`src/rtl/stage_sequencer.sv`:
```
`default_nettype none
// ============================================================================
//  Module   : stage_sequencer
//  Purpose  : Generates the 3-bit stage code for the multicycle datapath.
//             Encodings: 0 = idle/halted, 1 = Fetch, 2 = Decode,
//             3 = Execute, 4 = Memory, 5 = Write Back.
//             The sequencer advances one stage per clock. It stretches the
//             Memory stage until memory signals ready, or until a timeout
//             expires. It also supports a global stall and a halt that takes
//             effect at an instruction boundary, and it counts retired
//             instructions.
//  Ports    : Clock        - system clock, rising edge
//             Reset        - synchronous, active-high
//             Run          - fetch the next instruction when idle / after WB
//             Stall        - hold all sequencing state this cycle
//             Halt_Req     - request a stop at the next instruction boundary
//             Mem_Access   - current instruction uses memory in stage 4
//             Mem_Ready    - memory completed its access this cycle
//             Stage        - current stage code (0..5)
//             Instr_Done   - one-cycle pulse on the cycle Stage leaves 5
//             Instr_Count  - retired-instruction count (wraps)
//             Mem_Timeout  - sticky flag: the Memory stage waited too long
//             Halted       - high while in the terminal halted state
//  Revision : 1.0 - initial release
// ============================================================================
module stage_sequencer #(
    parameter int MEM_WAIT_MAX = 8,
    parameter int COUNT_W      = 16
) (
    input  logic               Clock,
    input  logic               Reset,
    input  logic               Run,
    input  logic               Stall,
    input  logic               Halt_Req,
    input  logic               Mem_Access,
    input  logic               Mem_Ready,
    output logic [2:0]         Stage,
    output logic               Instr_Done,
    output logic [COUNT_W-1:0] Instr_Count,
    output logic               Mem_Timeout,
    output logic               Halted
);

    // Wait counter is wide enough to hold MEM_WAIT_MAX-1 (minimum 1 bit).
    localparam int                WAIT_W      = (MEM_WAIT_MAX > 1) ? $clog2(MEM_WAIT_MAX) : 1;
    localparam logic [WAIT_W-1:0] C_WAIT_LAST = WAIT_W'(MEM_WAIT_MAX - 1);

    localparam logic [2:0] C_ST_IDLE = 3'd0;
    localparam logic [2:0] C_ST_F    = 3'd1;
    localparam logic [2:0] C_ST_D    = 3'd2;
    localparam logic [2:0] C_ST_E    = 3'd3;
    localparam logic [2:0] C_ST_M    = 3'd4;
    localparam logic [2:0] C_ST_W    = 3'd5;

    // HALTED is encoded as stage code 0 with r_halted_q set. This keeps the
    // Stage output a direct copy of the state register.
    logic [2:0]         r_stage_q,    w_stage_d;
    logic               r_halted_q,   w_halted_d;
    logic               r_halt_lat_q, w_halt_lat_d;
    logic [WAIT_W-1:0]  r_wait_q,     w_wait_d;
    logic [COUNT_W-1:0] r_count_q,    w_count_d;
    logic               r_timeout_q,  w_timeout_d;
    logic               w_retire;

    always_comb begin
        w_stage_d    = r_stage_q;
        w_halted_d   = r_halted_q;
        w_wait_d     = r_wait_q;
        w_count_d    = r_count_q;
        w_timeout_d  = r_timeout_q;
        w_retire     = 1'b0;
        // A halt request is captured even while stalled, so it is never lost.
        w_halt_lat_d = r_halt_lat_q | Halt_Req;

        if (!Stall && !r_halted_q) begin
            case (r_stage_q)
                C_ST_IDLE: begin
                    if (r_halt_lat_q) begin
                        w_halted_d = 1'b1;
                    end else if (Run) begin
                        w_stage_d = C_ST_F;
                    end
                end
                C_ST_F: w_stage_d = C_ST_D;
                C_ST_D: w_stage_d = C_ST_E;
                C_ST_E: w_stage_d = C_ST_M;
                C_ST_M: begin
                    if (!Mem_Access || Mem_Ready) begin
                        w_stage_d = C_ST_W;
                        w_wait_d  = '0;
                    end else if (r_wait_q == C_WAIT_LAST) begin
                        // Give up waiting: flag the timeout and retire anyway.
                        w_stage_d   = C_ST_W;
                        w_wait_d    = '0;
                        w_timeout_d = 1'b1;
                    end else begin
                        w_wait_d = r_wait_q + 1'b1;
                    end
                end
                C_ST_W: begin
                    w_retire  = 1'b1;
                    w_count_d = r_count_q + 1'b1;
                    if (r_halt_lat_q) begin
                        w_stage_d  = C_ST_IDLE;
                        w_halted_d = 1'b1;
                    end else if (Run) begin
                        w_stage_d = C_ST_F;
                    end else begin
                        w_stage_d = C_ST_IDLE;
                    end
                end
                default: begin
                    // Codes 6 and 7 are unreachable; recover to idle.
                    w_stage_d = C_ST_IDLE;
                    w_wait_d  = '0;
                end
            endcase
        end
    end

    always_ff @(posedge Clock) begin
        if (Reset) begin
            r_stage_q    <= C_ST_IDLE;
            r_halted_q   <= 1'b0;
            r_halt_lat_q <= 1'b0;
            r_wait_q     <= '0;
            r_count_q    <= '0;
            r_timeout_q  <= 1'b0;
        end else begin
            r_stage_q    <= w_stage_d;
            r_halted_q   <= w_halted_d;
            r_halt_lat_q <= w_halt_lat_d;
            r_wait_q     <= w_wait_d;
            r_count_q    <= w_count_d;
            r_timeout_q  <= w_timeout_d;
        end
    end

    assign Stage       = r_stage_q;
    assign Halted      = r_halted_q;
    assign Instr_Count = r_count_q;
    assign Mem_Timeout = r_timeout_q;
    // Instr_Done must coincide with the last Write Back cycle. Whether that
    // cycle is the last depends on this cycle's Stall and Reset, so the pulse
    // is decoded rather than registered.
    assign Instr_Done  = w_retire & ~Reset;

endmodule
`default_nettype wire
```
`config.mk`:
```
export PLATFORM = asap7
export DESIGN_NAME = stage_sequencer
export DESIGN_NICKNAME = d
export VERILOG_FILES = /design/src/rtl/stage_sequencer.sv
export SDC_FILE = /design/constraint.sdc
export NUM_CORES = 1
export LEC_CHECK = 0
export BUFFER_PORTS_ARGS = -buffer_cell BUFx2_ASAP7_75t_R
export CORE_ASPECT_RATIO = 1.4
export CORE_MARGIN = 1
export CORE_UTILIZATION = 29
export CORNER = TC
export CTS_BUF_LIST = BUFx4_ASAP7_75t_R BUFx8_ASAP7_75t_R
export CTS_CLUSTER_SIZE = 12
export DETAILED_ROUTE_END_ITERATION = 12
export PLACE_DENSITY_LB_ADDON = 0.3
export RECOVER_POWER = 100
export SETUP_SLACK_MARGIN = 2.0
export SLEW_MARGIN = 20
export SYNTH_ARGS = -nofsm -noshare
export SYNTH_HDL_FRONTEND = slang
export SYNTH_SLANG_ARGS = --single-unit
```
`constraint.sdc`:
```
# times in ps, capacitances in fF
create_clock -name Clock -period 316 [get_ports Clock]
set_clock_uncertainty 20 [all_clocks]
set_input_delay 31.6 -clock Clock [delete_from_list [all_inputs] [get_ports Clock]]
set_output_delay 31.6 -clock Clock [all_outputs]
set_load 5 [all_outputs]
```
`asap7_excerpts/config.mk`:
```
# Excerpt of asap7/config.mk
# The design's config.mk overrides what is set with ?=.
export DONT_USE_CELLS          = *x1p*_ASAP7* *xp*_ASAP7*
export DONT_USE_CELLS          += SDF* ICG*
export IO_PLACER_H             ?= M4
export IO_PLACER_V             ?= M5
export PLACE_DENSITY ?= 0.60
export MIN_ROUTING_LAYER       ?= M2
export MIN_CLK_ROUTING_LAYER   ?= M4
export MAX_ROUTING_LAYER       ?= M7
```
`asap7_excerpts/tech.lef`:
```
# Excerpt of asap7/lef/asap7_tech_1x_201209.lef
LAYER M1
  TYPE ROUTING ;
  DIRECTION VERTICAL ;
  PITCH 0.036 ;
  WIDTH 0.018 ;
END M1
LAYER M2
  TYPE ROUTING ;
  DIRECTION HORIZONTAL ;
  WIDTH 0.018 ;
  PITCH 0.045 0.036 ;
END M2
LAYER M3
  TYPE ROUTING ;
  DIRECTION VERTICAL ;
  PITCH 0.036 ;
  WIDTH 0.018 ;
END M3
LAYER M4
  TYPE ROUTING ;
  DIRECTION HORIZONTAL ;
  PITCH 0.048 ;
  WIDTH 0.024 ;
END M4
LAYER M5
  TYPE ROUTING ;
  DIRECTION VERTICAL ;
  PITCH 0.048 ;
  WIDTH 0.024 ;
END M5
LAYER M6
  TYPE ROUTING ;
  DIRECTION HORIZONTAL ;
  PITCH 0.064 ;
  WIDTH 0.032 ;
END M6
LAYER M7
  TYPE ROUTING ;
  DIRECTION VERTICAL ;
  PITCH 0.064 ;
  WIDTH 0.032 ;
  TYPE ROUTING ;
  DIRECTION VERTICAL ;
END M7
# Excerpt of asap7/lef/asap7sc7p5t_28_R_1x_220121a.lef
SITE asap7sc7p5t
  CLASS CORE ;
  SIZE 0.054 BY 0.270 ;
END asap7sc7p5t
```
`asap7_excerpts/setRC.tcl`:
```
# Excerpt of asap7/setRC.tcl
# Resistance in kohm and capacitance in fF, per um of wire. Final timing uses extracted values instead.
set_layer_rc -layer M2 -resistance 4.62311E-02 -capacitance 1.84542E-01
set_layer_rc -layer M3 -resistance 3.63251E-02 -capacitance 1.53955E-01
set_layer_rc -layer M4 -resistance 2.03083E-02 -capacitance 1.89434E-01
set_layer_rc -layer M5 -resistance 1.93005E-02 -capacitance 1.71593E-01
set_layer_rc -layer M6 -resistance 1.18619E-02 -capacitance 1.76146E-01
set_layer_rc -layer M7 -resistance 1.25311E-02 -capacitance 1.47030E-01
set_wire_rc -signal -resistance 3.23151E-02 -capacitance 1.73323E-01
set_wire_rc -clock -resistance 5.13971E-02 -capacitance 1.44549E-01
```
`asap7_excerpts/cells.lib`:
```
/* Excerpt of the cell library that the flow read, with its values unchanged. It holds, for a
   selection of cell families, the type with the most instances after synthesis of run 1. It also
   covers part of the worst setup path after layout of run 1. Delay tables are given for some arcs
   of that path, cut to the rows and columns near its slews and loads. The other tables are samples,
   cut to their first index points. All files have the units and conditions of the first. Other
   cells, attributes and tables are omitted. */
/* asap7/lib/NLDM/asap7sc7p5t_INVBUF_RVT_TT_nldm_220122.lib.gz */
library (asap7sc7p5t_INVBUF_RVT_TT_nldm_211120) {
  delay_model : table_lookup;
  capacitive_load_unit (1,ff);
  leakage_power_unit : "1pW";
  time_unit : "1ps";
  voltage_unit : "1V";
  nom_temperature : 25;
  nom_voltage : 0.7;
  operating_conditions (PVT_0P7V_25C) {
    process : 1;
    temperature : 25;
    voltage : 0.7;
  }
  lu_table_template (delay_template_7x7_x1) {
    variable_1 : input_net_transition;
    variable_2 : total_output_net_capacitance;
  }
  cell (BUFx3_ASAP7_75t_R) {
    area : 0.08748;
    pin (Y) {
      direction : output;
      function : "A";
      timing () {
        related_pin : "A";
        timing_sense : positive_unate;
        timing_type : combinational;
        cell_fall (delay_template_7x7_x1) {
          index_1 ("20, 40, 80");
          index_2 ("2.88, 5.76");
          values ( \
            "24.2364, 27.9728", \
            "30.5576, 34.4179", \
            "39.3076, 43.3931" \
          );
        }
      }
    }
    pin (A) {
      direction : input;
      capacitance : 0.62959;
      rise_capacitance : 0.62959;
      fall_capacitance : 0.629566;
    }
  }
  cell (INVx1_ASAP7_75t_R) {
    area : 0.04374;
    leakage_power () {
      value : 51.1588;
    }
    pin (Y) {
      direction : output;
      function : "!A";
      timing () {
        related_pin : "A";
        timing_sense : negative_unate;
        timing_type : combinational;
        cell_fall (delay_template_7x7_x1) {
          index_1 ("10, 20, 40, 80");
          index_2 ("0.72, 1.44, 2.88");
          values ( \
            "7.71302, 10.1596, 14.8368", \
            "10.1061, 13.3743, 18.4017", \
            "13.269, 17.8226, 24.5832", \
            "17.3575, 23.7179, 33.1966" \
          );
        }
      }
    }
    pin (A) {
      direction : input;
      capacitance : 0.619928;
      rise_capacitance : 0.619928;
      fall_capacitance : 0.619647;
    }
  }
}
/* asap7/lib/NLDM/asap7sc7p5t_OA_RVT_TT_nldm_211120.lib.gz */
library (asap7sc7p5t_OA_RVT_TT_nldm_211120) {
  cell (OAI21x1_ASAP7_75t_R) {
    area : 0.11664;
    leakage_power () {
      value : 140.085;
    }
    pin (Y) {
      direction : output;
      function : "(!A1 * !A2) + (!B)";
    }
    pin (A1) {
      direction : input;
      capacitance : 1.1124;
      rise_capacitance : 1.1124;
      fall_capacitance : 1.09705;
    }
    pin (A2) {
      direction : input;
      capacitance : 0.952497;
      rise_capacitance : 0.952497;
      fall_capacitance : 0.952422;
    }
    pin (B) {
      direction : input;
      capacitance : 1.25069;
      rise_capacitance : 1.24855;
      fall_capacitance : 1.25069;
    }
  }
}
/* asap7/lib/NLDM/asap7sc7p5t_SEQ_RVT_TT_nldm_220123.lib */
library (asap7sc7p5t_SEQ_RVT_TT_nldm_220123) {
  lu_table_template (delay_template_7x7) {
    variable_1 : input_net_transition;
    variable_2 : total_output_net_capacitance;
  }
  power_lut_template (passive_power_template_7x1) {
    variable_1 : input_transition_time;
  }
  cell (DFFHQNx1_ASAP7_75t_R) {
    area : 0.2916;
    leakage_power () {
      value : 229.737;
    }
    pin (QN) {
      direction : output;
      function : "IQN";
      timing () {
        related_pin : "CLK";
        timing_sense : non_unate;
        timing_type : rising_edge;
        cell_rise (delay_template_7x7) {
          index_1 ("10, 20, 40, 80");
          index_2 ("0.72, 1.44");
          values ( \
            "48.6113, 53.4897", \
            "51.8696, 56.7494", \
            "57.2704, 62.1524", \
            "64.7174, 69.5804" \
          );
        }
      }
    }
    pin (CLK) {
      direction : input;
      capacitance : 0.474736;
      rise_capacitance : 0.474467;
      fall_capacitance : 0.474736;
      internal_power () {
        when : "(!D * !QN)";
        fall_power (passive_power_template_7x1) {
          index_1 ("5, 10, 20");
          values ( \
            "0.573837, 0.570405, 0.564506" \
          );
        }
      }
    }
    pin (D) {
      direction : input;
      capacitance : 0.558822;
      rise_capacitance : 0.558822;
      fall_capacitance : 0.555706;
    }
    ff (IQN,IQNN) {
      clocked_on : "CLK";
      next_state : "!D";
    }
  }
}
/* asap7/lib/NLDM/asap7sc7p5t_SIMPLE_RVT_TT_nldm_211120.lib.gz */
library (asap7sc7p5t_SIMPLE_RVT_TT_nldm_211120) {
  lu_table_template (delay_template_7x7_x1) {
    variable_1 : input_net_transition;
    variable_2 : total_output_net_capacitance;
  }
  cell (NOR2x1_ASAP7_75t_R) {
    area : 0.08748;
    pin (Y) {
      direction : output;
      function : "(!A * !B)";
      timing () {
        related_pin : "B";
        timing_sense : negative_unate;
        timing_type : combinational;
        cell_rise (delay_template_7x7_x1) {
          index_1 ("10, 20");
          index_2 ("0.72, 1.44");
          values ( \
            "9.71345, 12.7294", \
            "12.2779, 15.8252" \
          );
        }
      }
    }
    pin (A) {
      direction : input;
      capacitance : 1.00136;
      rise_capacitance : 0.963743;
      fall_capacitance : 1.00136;
    }
    pin (B) {
      direction : input;
      capacitance : 1.01718;
      rise_capacitance : 1.01718;
      fall_capacitance : 1.01471;
    }
  }
  cell (OR3x1_ASAP7_75t_R) {
    area : 0.08748;
    leakage_power () {
      value : 98.7865;
    }
    pin (Y) {
      direction : output;
      function : "(A) + (B) + (C)";
    }
    pin (A) {
      direction : input;
      capacitance : 0.591509;
      rise_capacitance : 0.591509;
      fall_capacitance : 0.589412;
    }
    pin (B) {
      direction : input;
      capacitance : 0.553062;
      rise_capacitance : 0.541743;
      fall_capacitance : 0.553062;
    }
    pin (C) {
      direction : input;
      capacitance : 0.553348;
      rise_capacitance : 0.540973;
      fall_capacitance : 0.553348;
    }
  }
  cell (OR5x1_ASAP7_75t_R) {
    area : 0.11664;
    pin (Y) {
      direction : output;
      function : "(A) + (B) + (C) + (D) + (E)";
      timing () {
        related_pin : "C";
        timing_sense : positive_unate;
        timing_type : combinational;
        cell_fall (delay_template_7x7_x1) {
          index_1 ("10, 20");
          index_2 ("1.44, 2.88");
          values ( \
            "48.6544, 55.9246", \
            "50.6988, 57.9767" \
          );
        }
      }
    }
    pin (A) {
      direction : input;
      capacitance : 0.516661;
      rise_capacitance : 0.516661;
      fall_capacitance : 0.515297;
    }
    pin (B) {
      direction : input;
      capacitance : 0.469667;
      rise_capacitance : 0.458156;
      fall_capacitance : 0.469667;
    }
    pin (C) {
      direction : input;
      capacitance : 0.468006;
      rise_capacitance : 0.456165;
      fall_capacitance : 0.468006;
    }
    pin (D) {
      direction : input;
      capacitance : 0.468636;
      rise_capacitance : 0.457041;
      fall_capacitance : 0.468636;
    }
    pin (E) {
      direction : input;
      capacitance : 0.505944;
      rise_capacitance : 0.493509;
      fall_capacitance : 0.505944;
    }
  }
}
```
After elaboration in Yosys (flattened, before gate mapping)

Index checks and enable logic that the tools add are counted.

$mul: 0
Bitwise gates (word level): 5
$add $sub $neg: 2
Reduce and logical (&&, ||, !) cells: 13
Muxes and demuxes: 12
Shifts and indexed selects: 0
Eq/ne operators: 9
Div/mod/pow operators: 0
Magnitude comparators: 0

Operators by type and width:

| kind                                                            | number |
|---|---|
| 3-bit 2-to-1 mux                                                | 6 |
| 3-bit case mux with 6 select lines                              | 1 |
| 16-bit by 1-bit adder with 16-bit output, second input constant | 1 |
| 3-bit == test, second input constant                            | 3 |
| 4-bit AND reduction                                             | 2 |
| 3-bit by 2-bit == test with 1-bit output, second input constant | 2 |
| 3-bit case mux with 2 select lines                              | 1 |
| 5-bit OR reduction                                              | 1 |
| 1-bit 2-to-1 mux                                                | 4 |
| 2-bit inequality test, second input constant                    | 2 |
| 2-bit AND reduction                                             | 2 |
| 3-bit by 1-bit adder with 3-bit output, second input constant   | 1 |
| 3-bit by 1-bit == test with 1-bit output, second input constant | 1 |
| 1-bit zero test                                                 | 3 |
| 3-bit zero test                                                 | 1 |
| 3-bit inequality test, second input constant                    | 1 |
| 1-bit inverter                                                  | 3 |
| 3-bit AND reduction                                             | 1 |
| 2-bit OR reduction                                              | 1 |
| 1-bit bitwise AND                                               | 1 |
| 1-bit logical AND                                               | 1 |
| 1-bit logical OR                                                | 1 |
| 1-bit OR                                                        | 1 |

Word-level logic and storage cells: 47
Memory bits (read-only): 0
Bits in writable memories: 0
Memories: 0
Flip-flop bits (word level): 25
Latch bits: 0
Output and inout bits: 22
Input bits: 7

Logic depth before layout (Yosys ltp)

Gate-level depths: netlist of run 1.

Depth in word-level cells: 4
Depth in mapped cells: 7
Depth with buffers taken out: 5

Worst setup path before layout of run 1

No wires, ideal clock.

Path type: flip-flop to flip-flop
Start: register r_stage_q[1] (netlist: Stage[1])
End: register r_count_q[15] (netlist: Instr_Count[15])
Path buffers: 2
Stages on the path, launching flop included: 8
Arrival time: 265.6 ps
Path slack: 10.3 ps
Clock period less this slack: 305.7 ps
Setup time: 20.1 ps
Cells stage by stage: DFFHQNx1 -> INVx4 -> OR5x1 -> BUFx6f -> OR3x2 -> BUFx6f -> OAI21x1 -> AND3x2

Word-level cells in the longest chain between the ends: 2

Ends and longest elaborated chain:

| what                          | RTL line | source |
|---|---|---|
| start: declaration            | 57       | `logic [2:0] r_stage_q, w_stage_d;` |
| start signal: assignment      | 130      | `r_stage_q <= w_stage_d;` |
| 3-bit == test                 | 76       | `case (r_stage_q)` |
| 2-bit AND reduction (no line) | n/a      |  |
| end signal: assignment        | 134      | `r_count_q <= w_count_d;` |
| end: declaration              | 61       | `logic [COUNT_W-1:0] r_count_q, w_count_d;` |

No other way between the ends.
A chain may end at the register's enable or synchronous reset.

Worst setup path after layout of run 1

Start: register r_halted_q (netlist: Halted)
End: output port Instr_Done

Word-level cells in the longest chain between the ends: 4

Ends and longest elaborated chain:

| what                     | RTL line | source |
|---|---|---|
| start: declaration       | 58       | `logic r_halted_q, w_halted_d;` |
| start signal: assignment | 131      | `r_halted_q <= w_halted_d;` |
| 1-bit zero test          | 75       | `if (!Stall && !r_halted_q) begin` |
| 1-bit logical AND        | 75       |  |
| 1-bit 2-to-1 mux         | 75       |  |
| 1-bit bitwise AND        | 146      | `assign Instr_Done = w_retire & ~Reset;` |
| end: declaration         | 38       | `output logic Instr_Done,` |

No other way between the ends.

Cells and area after synthesis of run 1, for the excerpt's cell types

Instances and area:

| library cell                  | number | area of all instances (µm²) |
|---|---|---|
| DFFHQNx1                      | 25     | 7.290 |
| INVx1                         | 25     | 1.094 |
| OAI21x1                       | 12     | 1.400 |
| OR3x1                         | 10     | 0.875 |
| OR5x1                         | 4      | 0.467 |
| NOR2x1                        | 1      | 0.087 |
| types not in the excerpt (24) | 76     | 7.873 |
| total                         | 153    | 19.085 |

Cell delays on the worst setup path of the routed design of run 1

Extracted parasitics: loads include the wires, and delays are computed at the effective capacitance, not at the whole load.

Path type: flip-flop to output port
Launch clock arrival: 53.6 ps

Arcs:

| library cell | timing arc | edge in and out | wire delay to the input (ps) | slew at the input (ps) | load (fF) | arc delay (ps) |
|---|---|---|---|---|---|---|
| DFFHQNx1     | CLK -> QN  | rise -> rise    | 0.0                          | 26.2                   | 1.36      | 57.9 |
| INVx1        | A -> Y     | rise -> fall    | 0.1                          | 23.8                   | 1.94      | 16.0 |
| OR5x1        | C -> Y     | fall -> fall    | 0.1                          | 18.9                   | 1.90      | 52.7 |
| BUFx3        | A -> Y     | fall -> fall    | 0.1                          | 25.3                   | 5.58      | 29.3 |
| NOR2x1       | B -> Y     | fall -> rise    | 0.3                          | 17.8                   | 0.87      | 12.4 |
| BUFx2        | A -> Y     | rise -> rise    | 0.1                          | 14.5                   | 5.10      | 28.2 |

Arrival time: 251.2 ps
Required time: 264.4 ps
Path slack: 13.2 ps

==> results of run 1 <==
cells in the mapped netlist (2+ instances only):
| library cell | count | share of area, % |
|---|---|---|
| AND2x2 | 7 | 3.2 |
| XNOR2x2 | 4 | 3.4 |
| INVx2 | 2 | 0.61 |
| BUFx2 | 5 | 1.9 |
| OR2x2 | 7 | 3.2 |
| OR5x1 | 4 | 2.4 |
| DFFHQNx1 | 25 | 38 |
| OA211x2 | 4 | 2.4 |
| OR3x1 | 10 | 4.6 |
| OAI21x1 | 12 | 7.3 |
| AO21x1 | 4 | 1.8 |
| AOI21x1 | 5 | 3.1 |
| OR4x1 | 7 | 3.7 |
| NAND2x1 | 7 | 3.2 |
| AND3x1 | 9 | 4.1 |
| INVx1 | 25 | 5.7 |
| BUFx6f | 3 | 2.3 |
worst max path at each step:
stage / slack, ps / from / endpoint / cells after the start
floorplan: 10 / Stage[1]$_SDFFE_PP0P_ / Instr_Count[15]$_SDFFE_PP0P_ / 7
global placement: 38 / Halted$_SDFFE_PP0P_ / Instr_Count[6]$_SDFFE_PP0P_ / 6
detailed placement: 35 / Halted$_SDFFE_PP0P_ / Instr_Count[6]$_SDFFE_PP0P_ / 6
CTS: 10 / Halted$_SDFFE_PP0P_ / Instr_Done / 5
global route: 3 / Halted$_SDFFE_PP0P_ / Instr_Done / 5
finish: 13 / Halted$_SDFFE_PP0P_ / Instr_Done / 5
power groups by stage:
stage               sequential (mW)  combinational [mW]  clock (mW)
global route                 0.0953              0.0198      0.0547
global placement             0.0995              0.0174           0
detailed placement           0.0995              0.0173           0
CTS                          0.0954              0.0188      0.0520
floorplan                    0.0996              0.0138           0
finish                       0.0953              0.0188      0.0505
cell type report:
| cell class | count | area, sq um |
|---|---|---|
| Clock buffer | 4 | 0.408 |
| Fill cell | 358 | 40.2 |
| Inverter | 28 | 1.27 |
| Multi-Input combinational cell | 92 | 9.68 |
| Sequential cell | 25 | 7.29 |
| Tap cell | 70 | 2.04 |
| Timing Repair Buffer | 46 | 3.43 |
stage by stage:
step	utilization, %	area (sq um)	worst slack (ps)
finish	37.5	24.1	13.2
global route	37.5	24.1	3.08
CTS	37.6	24.2	9.53
detailed placement	36.1	23.2	34.7
global placement	36.1	23.2	38.3
floorplan	-	19.1	10.3
layout by cell type (no fill, tap or decap), types with 4 or more instances in the layout:
cell      synthesis  routed
OA211x2           4       4
OR2x2             7       7
OR3x1            10      11
INVx1            25      27
AND2x2            7       7
AND3x1            9       9
XNOR2x2           4       4
OR4x1             7       7
OR5x1             4       4
BUFx3             0       5
NAND2x1           7       7
AO21x1            4       4
AOI21x1           5       5
DFFHQNx1         25      25
BUFx4             0       4
BUFx2             5      41
OAI21x1          12      12
registers in the layout, indices dropped and copies added, names as in the netlist:
| register | count |
|---|---|
| r_wait_q | 3 |
| Halted | 1 |
| Stage | 3 |
| Instr_Count | 16 |
| Mem_Timeout | 1 |
| r_halt_lat_q | 1 |
tightest hold or removal path, stage by stage:
cell and delay [ps]:
BUFx2 13, BUFx2 20, INVx1 13, AND4x1 18
layer usage:
metal	vias to the layer above	wire length, um	GRT usage [%]
M7	-	0	0
M6	0	0	0
M5	0	16	1.96
M4	16	31	1.82
M3	55	173	8.90
M2	770	134	8.90
M1	596	-	-
cell families after synthesis:
kind of cell / synth area share, %
DFF: 38.2
xor gates and xnor gates: 5.12
buffers and inverters: 11.0
and+or+nand+nor: 28.0
AOI/OAI and AO/OA: 17.6
repair_timing:
item,in CTS,in global routing
setup endpoints to repair,0,1
hold endpoints to repair,7,0
setup buffers,0,1
hold buffers,7,0
==> summary.md, run 1 <==
| Metric | Value |
|---|---|
| Status | `completed` |
| Pwr Density | `about 6800 nW/um^2` |
| #FFs+latches synth | `25` |
| H-tree levels | `1` |
| Detail Route Antenna Nets | `0` |
| Vias in the first global route | `1393` |
| Final WL | `approximately 360 um` |
| Peak supply drop | `approximately 1.8 mV` |
| Total GRT Usage | `4.42%` |
| Syn nets | `between 150 and 200` |
| Hold endpoint | `Stage[0]$_SDFFE_PP0P_` |
| Global-route wire length before repair | `588 um` |
| Die Ht | `roughly 12 um` |
| RSZ-0062 raised after global routing | `no` |
| Ys flop type | `DFFHQNx1` |
| Clock Tree Root | `BUFx4` |
| Cell area after synthesis | `around 19 sq um` |
| Non-filler cells, final | `around 270` |
| # IOs | `29` |
| Sw frac | `between 20% and 30%` |
| CP max stage delay | `~58 ps` |
| Cell Chain, Critical Path | `INVx1 > OR5x1 > BUFx3 > NOR2x1 > BUFx2` |
| Async set or reset register ratio after synthesis | `0%` |
| Chip Width | `8.86 um` |
| Worst-margin pin slew | `~110 ps` |
| Drt first pass iters | `2` |
| Terminus of the critical flop-to-flop path | `Instr_Count[7]$_SDFFE_PP0P_` |
| Pint | `~0.13 mW` |
| Register area share after synthesis | `about two fifths` |
| Delay-heaviest family, CP | `buffers and inverters` |
| Final Power | `around 0.16 mW` |
| Worst skew pair latency | `roughly 54 ps` |
| DRC Markers | `0` |
| Post-CTS Resized | `0` |
| Clock slew at reported path FFs | `between 20 and 30 ps` |
| Share of post-route cells with drive strength above 1 | `39.0%` |
| Total vias in the final route | `~1.4k` |
| Worst relative slew slack | `about two thirds` |
| Core area | `between 60 and 70 sq um` |
| Worst Path Required | `264 ps` |
| Leak | `around 23 nW` |
| CP max stage cell | `DFFHQNx1` |
| Cell count after synthesis | `153` |
| Worst r2r path cells | `5` |
| Max Transition Viols Final | `0` |
| Combinational Power Share | `roughly 11%` |
| Maximum fanout along the worst path | `7` |
| WP buf/inv | `3` |
| Crit path launch type | `flip-flop` |
| Final Hold Violating Endpoints | `0` |
| Clk sinks | `25` |
| Cells after DPL | `about 250` |
| Grt ovf | `0` |
| Period utilization | `95.8%` |
| Number of distinct library cells after synthesis | `30` |
| Initial Util | `approximately 30%` |
| Diode count | `0` |
| Worst path arrival time | `roughly 250 ps` |
| WL per Instance | `1.34 um` |
| Gpl congestion | `0.529` |
| Hold Startpoint | `Reset` |
| Switch Pwr | `0.0392 mW` |
| Fmax | `roughly 3300 MHz` |
| Vias/cell | `roughly 5.4` |
| Internal reg-to-reg setup slack | `roughly 24 ps` |
| # nets final | `roughly 200` |
| Setup Viol. Count Final | `0` |
| Worst R2R Start | `Halted$_SDFFE_PP0P_` |
| Largest net degree at the start of global routing | `19` |
| Drt first-iter violations | `21` |
| Total CTS buffers | `3` |
| Layout Area Growth over Synthesis | `26.4%` |
| Hold path depth | `4` |
| Clock power frac | `between 30% and 40%` |
| CTS Buffer Depth | `2` |
| Hpwl dp | `roughly 280 um` |
| Register share of total power | `57.9%` |
| Minimum clock period | `slightly above 300 ps` |
| Die Area | `slightly above 100 sq um` |
| Max_cap viols | `0` |
| CTS tree | `done` |
| Crit path kind | `reg -> out` |
| Avg Cell Area, Syn | `between 0.1 and 0.15 sq um` |
| Min Hold Slack | `approximately 5.5 ps` |
| Yosys warnings | `1` |
| Setup crit end kind | `primary output` |
| Total negative slack | `0 ps` |
| Row count | `35` |
| Worst hold path type | `in -> reg` |
| Port Buffers | `28` |
Note: power is estimated with default switching activity, not from simulation.
==> inputs of run 2 (changes only) <==
--- a/config.mk
+++ b/config.mk
@@ -6,7 +6,7 @@
 export NUM_CORES = 1
 export LEC_CHECK = 0
 export BUFFER_PORTS_ARGS = -buffer_cell BUFx2_ASAP7_75t_R
-export CORE_ASPECT_RATIO = 1.4
+export CORE_ASPECT_RATIO = 0.7
 export CORE_MARGIN = 1
 export CORE_UTILIZATION = 29
 export CORNER = TC
==> run 2 against run 1 <==
Worst hold slack improved by 6.0 ps. Sequential power about the same. Sequential share of layout area increased by 1.2 points. Highest routed layer unchanged.
==> summary.md, run 2 (synthesis gave the netlist of run 1 again) <==
| Metric | Value |
|---|---|
| Clock power frac | `30.8%` |
| Setup Viol. Count Final | `0` |
| DRC Markers | `0` |
| Chip Width | `between 10 and 15 um` |
| Hold endpoint | `r_wait_q[2]$_SDFFE_PP0P_` |
| Initial Util | `a little under a third` |
| Final WL | `about 350 um` |
| Clk sinks | `25` |
| Switch Pwr | `0.0393 mW` |
| Hpwl dp | `around 270 um` |
| WL per Instance | `around 1.5 um` |
| Drt first-iter violations | `12` |
| Worst skew pair latency | `54 ps` |
| Vias/cell | `approximately 5.8` |
| Worst hold path type | `in -> reg` |
| H-tree levels | `1` |
| Leak | `approximately 22 nW` |
| Worst path arrival time | `between 200 and 300 ps` |
| Final core utilization | `a little under two fifths` |
| Max FFs per register | `16` |
| Peak supply drop | `roughly 2 mV` |
| Largest net degree at the start of global routing | `16` |
| Layout Area Growth over Synthesis | `21.7%` |
| Die Area | `roughly 100 sq um` |
| Port Buffers | `28` |
| CTS tree | `done` |
| # nets final | `200` |
| Pint | `approximately 0.13 mW` |
| Crit path kind | `reg -> out` |
| Minimum clock period | `305 ps` |
| Pwr Density | `~7000 nW/um^2` |
| Register share of total power | `between 50% and 60%` |
| Hold Startpoint | `Mem_Ready` |
| Terminus of the critical flop-to-flop path | `Instr_Count[7]$_SDFFE_PP0P_` |
| Grt ovf | `0` |
| CTS Buffer Depth | `2` |
| Period utilization | `96.4%` |
| Hold path depth | `4` |
| Worst Path Required | `about 260 ps` |
| Commonest non-fill, non-tap cell in the layout | `BUFx2` |
| Internal reg-to-reg setup slack | `about 27 ps` |
| Total GRT Usage | `4.46%` |
| Vias in the first global route | `around 1.3k` |
| Sw frac | `about a quarter` |
| Global-route wire length before repair | `between 500 and 600 um` |
| Most frequent cells in the layout | `41 x BUFx2, 26 x INVx1, 25 x DFFHQNx1` |
| Max_cap viols | `0` |
| Combinational Power Share | `11.1%` |
| Gpl congestion | `between 0.5 and 0.6` |
| Multi-input combinational cell area | `~9.7 sq um` |
| Register area | `7.29 sq um` |
| # IOs | `29` |
| Share of post-route cells with drive strength above 1 | `roughly 39%` |
| Core area | `~63 sq um` |
| Worst R2R Start | `Halted$_SDFFE_PP0P_` |
| Filler cells | `around 340` |
| Worst r2r path cells | `5` |
| Crit path launch type | `flip-flop` |
| Setup crit end kind | `primary output` |
| Total vias in the final route | `1397` |
| Total negative slack | `0 ps` |
| Clock slew at reported path FFs | `26 ps` |
| Status | `completed` |
| RSZ-0062 raised after global routing | `no` |
| Detail Route Antenna Nets | `0` |
| Row count | `24` |
| Total CTS buffers | `3` |
| Maximum fanout along the worst path | `7` |
| Diode count | `0` |
| Die Ht | `slightly below 9 um` |
| Worst relative slew slack | `66.1%` |
| Max Transition Viols Final | `0` |
| Worst-margin pin slew | `around 110 ps` |
| Drt first pass iters | `4` |
| Clock Tree Root | `BUFx4` |
| Final Hold Violating Endpoints | `0` |
| Fmax | `around 3300 MHz` |
[run 2: cell type report]
class                   count  share of cell area, %
clock buffers               4                   1.76
inverters                  28                   5.52
multi-input cells          92                   41.7
flip-flops and latches     25                   31.4
well taps                  48                   6.03
repair buffers             43                   13.6
[run 2: through the flow]
step / setup slack, ps / cell area (sq um) / hold WS, ps / power, mW / instances
floorplan: 10.3 / 19.1 / 22.3 / 0.113 / 153
CTS: 9.76 / 23.3 / 9.92 / 0.167 / 240
detailed placement: 35.0 / 22.4 / 33.5 / 0.117 / 229
global route: 3.30 / 23.2 / 10.6 / 0.170 / 240
global placement: 37.8 / 22.4 / 34.2 / 0.117 / 229
finish: 11.4 / 23.2 / 11.5 / 0.164 / 240
[run 2: critical path, cell delays in order (launching register included)]
cell,delay (ps)
DFFHQNx1,63
INVx2,13
OR5x1,52
BUFx3,30
NOR2x1,13
BUFx2,28
[run 2: power groups by stage]
stage               registers (mW)  logic (mW)  clock network [mW]
floorplan                   0.0996      0.0138                   0
global placement            0.0996      0.0173                   0
detailed placement          0.0995      0.0172                   0
CTS                         0.0955      0.0188              0.0523
global route                0.0955      0.0193              0.0550
finish                      0.0955      0.0183              0.0507
[run 2: routing by layer]
metal	vias up	global-route usage, %	share of wire, %	wire (um)
M6	0	0	0	0
M4	18	1.77	8.6	30
M1	590	-	-	-
M5	0	1.57	4.6	16
M7	-	0	0	0
M2	718	10.7	44	155
M3	71	7.80	42	146
[run 2: timing repair]
action                                 in CTS  in global routing
hold buffers                                7                  0
resized for setup                           0                  0
setup buffers                               0                  0
endpoints found under the hold margin       7                  0
[run 2: worst max-delay path by stage]
stage	from	endpoint	slack, ps	cells past startpoint
after floorplan	Stage[1]$_SDFFE_PP0P_	Instr_Count[15]$_SDFFE_PP0P_	10	7
after global placement	Halted$_SDFFE_PP0P_	Instr_Count[6]$_SDFFE_PP0P_	38	6
after detailed placement	Halted$_SDFFE_PP0P_	Instr_Count[6]$_SDFFE_PP0P_	35	6
after CTS	Halted$_SDFFE_PP0P_	Instr_Done	10	5
after global routing	Halted$_SDFFE_PP0P_	Instr_Done	3	5
final	Halted$_SDFFE_PP0P_	Instr_Done	11	5
